[config.mk]
export PLATFORM = asap7
export DESIGN_NAME = ysyx_201979054_burst_ctrl
export DESIGN_NICKNAME = d
export VERILOG_FILES = /design/src/rtl/ysyx_201979054_burst_ctrl.sv
export SDC_FILE = /design/constraint.sdc
export NUM_CORES = 1
export LEC_CHECK = 0
export ABC_AREA = 1
export BUFFER_PORTS_ARGS = -buffer_cell BUFx2_ASAP7_75t_R
export CORE_MARGIN = 1
export CORE_UTILIZATION = 50
export CORNER = BC
export DETAILED_ROUTE_END_ITERATION = 8
export PLACE_DENSITY_LB_ADDON = 0.3
export SLEW_MARGIN = 0
export SYNTH_ARGS = -nofsm -noshare
export SYNTH_HDL_FRONTEND = slang
export SYNTH_SLANG_ARGS = --single-unit
[constraint.sdc]
# times in ps, capacitances in fF
create_clock -name clk -period 310 [get_ports clk]
set_clock_uncertainty 10 [all_clocks]
set_input_delay 46.5 -clock clk [delete_from_list [all_inputs] [get_ports clk]]
set_output_delay 46.5 -clock clk [all_outputs]
set_load 1 [all_outputs]
[src/rtl/ysyx_201979054_burst_ctrl.sv]
// ----------------------------------------------------------------------------
// ysyx_201979054_burst_ctrl
//
// Turns one cache-line request (refill or write-back) into BEATS single-beat
// AXI4-Lite transactions at consecutive word addresses. Only one transaction
// is ever outstanding. The next AR/AW is issued only after the previous R/B
// has been accepted.
//
// Ports
//   clk, arstn          : clock (rising edge), asynchronous active-low reset
//   i_start, i_write    : burst request and direction (1 = write-back)
//   i_base_addr         : line address; offset bits inside the line are ignored
//   i_wdata             : write word for beat o_beat_idx (held while writing)
//   o_beat_idx          : current beat; during o_rdata_valid, the beat of o_rdata
//   o_rdata/o_rdata_valid : refill word and its 1-cycle strobe
//   o_busy, o_done      : not-idle flag, 1-cycle end-of-burst pulse
//   o_error             : sticky non-OKAY response flag, cleared by a new start
//   AR/R/AW/W/B         : AXI4-Lite master channels
// ----------------------------------------------------------------------------
module ysyx_201979054_burst_ctrl #(
  parameter int BEATS  = 16,
  parameter int ADDR_W = 32,
  parameter int DATA_W = 32
) (
  input  logic                       clk,
  input  logic                       arstn,
  input  logic                       i_start,
  input  logic                       i_write,
  input  logic [ADDR_W-1:0]          i_base_addr,
  input  logic [DATA_W-1:0]          i_wdata,
  output logic [$clog2(BEATS)-1:0]   o_beat_idx,
  output logic [DATA_W-1:0]          o_rdata,
  output logic                       o_rdata_valid,
  output logic                       o_busy,
  output logic                       o_done,
  output logic                       o_error,
  output logic [ADDR_W-1:0]          o_araddr,
  output logic                       o_arvalid,
  input  logic                       i_arready,
  input  logic [DATA_W-1:0]          i_rdata,
  input  logic [1:0]                 i_rresp,
  input  logic                       i_rvalid,
  output logic                       o_rready,
  output logic [ADDR_W-1:0]          o_awaddr,
  output logic                       o_awvalid,
  input  logic                       i_awready,
  output logic [DATA_W-1:0]          o_wdata,
  output logic [DATA_W/8-1:0]        o_wstrb,
  output logic                       o_wvalid,
  input  logic                       i_wready,
  input  logic [1:0]                 i_bresp,
  input  logic                       i_bvalid,
  output logic                       o_bready
);

  localparam int BYTES = DATA_W / 8;
  localparam int BOFF  = $clog2(BYTES);
  localparam int IDX_W = $clog2(BEATS);
  localparam int OFF   = $clog2(BEATS * BYTES);

  typedef enum logic [2:0] {
    S_IDLE    = 3'd0,
    S_RD_ADDR = 3'd1,
    S_RD_DATA = 3'd2,
    S_WR_REQ  = 3'd3,
    S_WR_RESP = 3'd4,
    S_DONE    = 3'd5
  } state_t;

  state_t                r_state;
  state_t                w_next;
  logic [IDX_W-1:0]      r_idx;
  logic [IDX_W-1:0]      r_rd_idx;
  logic [ADDR_W-OFF-1:0] r_base;
  logic                  r_aw_acc;
  logic                  r_w_acc;
  logic                  r_error;
  logic                  r_rdata_valid;
  logic [DATA_W-1:0]     r_rdata;

  logic                  w_last;
  logic                  w_aw_done;
  logic                  w_w_done;
  logic [ADDR_W-1:0]     w_addr;
  logic                  w_unused;

  // Offset bits within the line are never used; the address is rebuilt from
  // the line base and the beat counter.
  assign w_unused  = ^i_base_addr[OFF-1:0];

  assign w_last    = (r_idx == IDX_W'(BEATS - 1));
  // A channel counts as accepted if it was accepted earlier in this beat or
  // its ready is seen now (its valid is high whenever its flag is clear).
  assign w_aw_done = r_aw_acc | i_awready;
  assign w_w_done  = r_w_acc  | i_wready;

  // Counter is spliced below the line base, so it can never carry into it.
  always_comb begin
    w_addr                = '0;
    w_addr[ADDR_W-1:OFF]  = r_base;
    w_addr[OFF-1:BOFF]    = r_idx;
  end

  // State register
  always_ff @(posedge clk or negedge arstn) begin
    if (!arstn) begin
      r_state <= S_IDLE;
    end else begin
      r_state <= w_next;
    end
  end

  // Next-state logic
  always_comb begin
    w_next = r_state;
    case (r_state)
      S_IDLE: begin
        if (i_start) w_next = i_write ? S_WR_REQ : S_RD_ADDR;
      end
      S_RD_ADDR: begin
        if (i_arready) w_next = S_RD_DATA;
      end
      S_RD_DATA: begin
        if (i_rvalid) w_next = w_last ? S_DONE : S_RD_ADDR;
      end
      S_WR_REQ: begin
        if (w_aw_done && w_w_done) w_next = S_WR_RESP;
      end
      S_WR_RESP: begin
        if (i_bvalid) w_next = w_last ? S_DONE : S_WR_REQ;
      end
      S_DONE:  w_next = S_IDLE;
      default: w_next = S_IDLE;
    endcase
  end

  // Outputs decoded from the state only, so no valid depends on a ready
  always_comb begin
    o_arvalid = 1'b0;
    o_rready  = 1'b0;
    o_awvalid = 1'b0;
    o_wvalid  = 1'b0;
    o_bready  = 1'b0;
    o_done    = 1'b0;
    o_busy    = 1'b1;
    case (r_state)
      S_IDLE:    o_busy = 1'b0;
      S_RD_ADDR: o_arvalid = 1'b1;
      S_RD_DATA: o_rready = 1'b1;
      S_WR_REQ: begin
        o_awvalid = ~r_aw_acc;
        o_wvalid  = ~r_w_acc;
      end
      S_WR_RESP: o_bready = 1'b1;
      S_DONE:    o_done = 1'b1;
      default:   o_busy = 1'b0;
    endcase
  end

  // Beat counter, line base, accept flags, read data and error flag
  always_ff @(posedge clk or negedge arstn) begin
    if (!arstn) begin
      r_idx         <= '0;
      r_rd_idx      <= '0;
      r_base        <= '0;
      r_aw_acc      <= 1'b0;
      r_w_acc       <= 1'b0;
      r_error       <= 1'b0;
      r_rdata_valid <= 1'b0;
      r_rdata       <= '0;
    end else begin
      r_rdata_valid <= 1'b0;
      case (r_state)
        S_IDLE: begin
          if (i_start) begin
            r_base   <= i_base_addr[ADDR_W-1:OFF];
            r_idx    <= '0;
            r_error  <= 1'b0;
            r_aw_acc <= 1'b0;
            r_w_acc  <= 1'b0;
          end
        end
        S_RD_DATA: begin
          if (i_rvalid) begin
            r_rdata       <= i_rdata;
            r_rdata_valid <= 1'b1;
            // Keep the beat of this word for the strobe cycle; r_idx moves on.
            r_rd_idx      <= r_idx;
            if (i_rresp != 2'b00) r_error <= 1'b1;
            if (!w_last) r_idx <= r_idx + 1'b1;
          end
        end
        S_WR_REQ: begin
          if (w_aw_done && w_w_done) begin
            r_aw_acc <= 1'b0;
            r_w_acc  <= 1'b0;
          end else begin
            r_aw_acc <= w_aw_done;
            r_w_acc  <= w_w_done;
          end
        end
        S_WR_RESP: begin
          if (i_bvalid) begin
            if (i_bresp != 2'b00) r_error <= 1'b1;
            if (!w_last) r_idx <= r_idx + 1'b1;
          end
        end
        default: ;
      endcase
    end
  end

  // During the read strobe show the beat the word belongs to.
  assign o_beat_idx    = r_rdata_valid ? r_rd_idx : r_idx;
  assign o_rdata       = r_rdata;
  assign o_rdata_valid = r_rdata_valid;
  assign o_error       = r_error;
  assign o_araddr      = w_addr;
  assign o_awaddr      = w_addr;
  assign o_wdata       = i_wdata;
  assign o_wstrb       = '1;

endmodule

==> out/results.tsv <==
metric	value	unit
clkLatencyLatePin	46	ps
r2r_slack	77	ps
seq_area_frac_synth	46.79	%
clkSinkCount	73	
crit_path_end_kind	primary output	
place_congestion	0.5216	
switching_power	0.8195	mW
power_frac_comb	53.5	%
area_delta_synth_final	24.34	%
max_cap_violations	0	
fin_crit_sh	90.10	%
drv_slew	0	
layout-drive-gt1-share	40.16	%
rows	39	
syn_avg_cell_area	0.1314	um2
clock.fmax	3580	MHz
hold_path.class	in2reg	
grt_pass1_wl	1865	um
n_antenna_cell	0	
grt_use_m3	16.05	%
vdd_drop_max	0.01220	V
critPathMaxFanout	8	
die_y	12.88	um
initial_core_util	52.00	%
criticalPathCategory	reg2out	
grt_pass1_vias	4173	
relSlewSlack	65.75	%
synth_top_area_cell	DFFASRHQNx1	
rsz0062_at_grt	false	
synth_area_leaders	DFFASRHQNx1 (47%), BUFx2 (9.2%), NOR2x1 (8.3%)	
fin_setup_tns	0	ps
numCtsBuffers	9	
period_needed	279.3	ps
multi_input_area	20.28	um2
seqPwrFrac	33.9	%
p_leak	33.16	nW
hold_viol	0	
synth.distinct_cells	32	
post-cts-setup-buffers	0	
port_buffers	175	
cts.htree.levels	3	
regArea	27.67	um2
ant_nets	0	
worstPathArrival	223	ps
use_m4	3.746	%
die-area	165.8	um2
outcome	completed	
drt_iter0_drc	86	
fillCellCount	657	
worst_pin_slew	109.6	ps
viasPerCell	5.874	
start_kind	flip-flop	
yosysTopAreaCellShare	46.79	%
synth_area	59.14	um2
use_m2	17.40	%
yosys_warnings	1	
drt-total-wl	1192	um
fin_nets	749	
syn-instance-count	450	
overflow	0	
post_cts_resize_count	0	
ios	254	
clkTransAtPathRegs	19	ps
drc	0	
clkPwrFrac	12.6	%
p_per_area	28960	mW/mm2
wire_per_inst	1.649	um
fp.coreArea	113.7	um2
num_vias	4247	
switching_share	38.48	%
synth_seq_cells	73	
hold_buffers	2	
grt_max_degree	33	
die_w	12.88	um
setup_viol	0	
grt_usage	8.613	%
p_int	1.310	mW
clockBufferDepth	2	
cts.root.buffer_cell	BUFx4	
grt.busiest_layer	M2	
place_hpwl	940.9	um
cts_tree	done	
crit_required	254	ps
first_pass_iters	3	
fin_util	64.65	%
cell usage after synthesis, drive strengths merged:
| cell | number |
|---|---|
| INV | 83 |
| AO32 | 2 |
| AO21 | 68 |
| OR4 | 1 |
| AOI211 | 1 |
| XNOR2 | 1 |
| XOR2 | 1 |
| OA21 | 2 |
| BUF | 90 |
| OAI21 | 5 |
| AOI21 | 6 |
| DFFASRHQN | 73 |
| TIEHI | 1 |
| NOR2 | 61 |
| NOR3 | 6 |
| NAND3 | 5 |
| AND2 | 1 |
| OR2 | 1 |
| AND3 | 30 |
| NAND2 | 11 |
| TIELO | 1 |
stage by stage:
stage	cell area, um2	setup WS (ps)	total power, mW	std cells	hold slack, ps
3_5_place_dp	71.02	82.05	1.875	699	29.98
2_1_floorplan	62.59	126.9	1.627	529	19.60
6_report	73.53	30.68	2.130	723	2.422
3_3_place_gp	71.02	83.49	1.859	699	29.50
5_1_grt	73.53	22.62	2.215	723	0.1226
4_1_cts	73.09	29.94	2.143	717	0.009812
state kept, by name, summed over array words and instances, names as in the netlist:
signal,flops
r_aw_acc,1
r_idx,4
o_rdata_valid,1
r_rd_idx,4
r_state,3
o_error,1
r_base,26
o_rdata,32
r_w_acc,1
power by group through the flow:
| stage | registers, mW | clock network (mW) | logic [mW] |
|---|---|---|---|
| 2_1_floorplan | 0.695 | 0 | 0.932 |
| 3_3_place_gp | 0.729 | 0 | 1.13 |
| 3_5_place_dp | 0.733 | 0 | 1.14 |
| 4_1_cts | 0.723 | 0.272 | 1.15 |
| 5_1_grt | 0.733 | 0.283 | 1.20 |
| 6_report | 0.722 | 0.269 | 1.14 |
cell usage in the layout, fill, tap and decap left out, types with 2 or more instances in the layout:
| master | netlist | final |
|---|---|---|
| TIELOx1 | 1 | 4 |
| BUFx12 | 0 | 3 |
| AO21x1 | 35 | 35 |
| NOR2x1 | 56 | 56 |
| BUFx3 | 3 | 5 |
| DFFASRHQNx1 | 73 | 73 |
| AND3x1 | 30 | 30 |
| NOR2x2 | 5 | 5 |
| INVx2 | 3 | 3 |
| BUFx2 | 75 | 184 |
| TIEHIx1 | 1 | 77 |
| OAI21x1 | 5 | 5 |
| AOI21x1 | 6 | 6 |
| BUFx4 | 0 | 9 |
| NAND2x2 | 2 | 2 |
| AO21x2 | 33 | 33 |
| INVx1 | 78 | 78 |
| OA21x2 | 2 | 2 |
| AO32x1 | 2 | 2 |
| NOR3x1 | 5 | 5 |
| BUFx6f | 7 | 2 |
| NAND3x1 | 4 | 4 |
| INVx3 | 1 | 3 |
| NAND2x1 | 9 | 9 |
metal layers:
layer | share of wire (%) | vias up | wire [um]
M1 | - | 1607 | -
M2 | 32 | 2144 | 382
M3 | 47 | 326 | 555
M4 | 12 | 160 | 138
M5 | 9.6 | 10 | 114
M6 | 0.084 | 0 | 1
M7 | 0 | - | 0
layout make-up:
| class | instances | share of cell area (%) |
|---|---|---|
| Clock inverter | 3 | 0.3173 |
| Multi-Input combinational cell | 202 | 27.58 |
| Tie cell | 81 | 4.819 |
| Clock buffer | 13 | 2.300 |
| Timing Repair Buffer | 190 | 19.14 |
| Tap cell | 78 | 3.093 |
| Inverter | 83 | 5.116 |
| Sequential cell | 73 | 37.64 |
critical path: stages, from the launching register on:
cell and delay [ps]:
DFFASRHQNx1 73, NAND3x1 51, INVx1 11, OR4x1 24
BUFx2 15
logic make-up after synthesis:
kind of cell,after synthesis,share of synthesized area [%]
buffers and inverters,173,18.76
XOR/XNOR,2,0.5424
AO/OA/AOI/OAI,84,14.08
AND/OR/NAND/NOR,116,19.67
other,2,0.1479
flip-flops,73,46.79
worst paths after layout:
check | from | endpoint | depth (start not counted)
min in group asynchronous | arstn | r_base[7]$_DFFE_PN0P_ | 1
setup / recovery | r_state[2]$_DFFE_PN0P_ | o_busy | 4
max in group asynchronous | arstn | r_base[17]$_DFFE_PN0P_ | 2
setup reg to reg | r_state[0]$_DFFE_PN0P_ | o_rdata[21]$_DFFE_PN0P_ | 5
hold reg to reg | o_error$_DFFE_PN0P_ | o_error$_DFFE_PN0P_ | 1
hold / removal | i_rdata[9] | o_rdata[9]$_DFFE_PN0P_ | 2
Note: power is estimated with default switching activity, not from simulation.
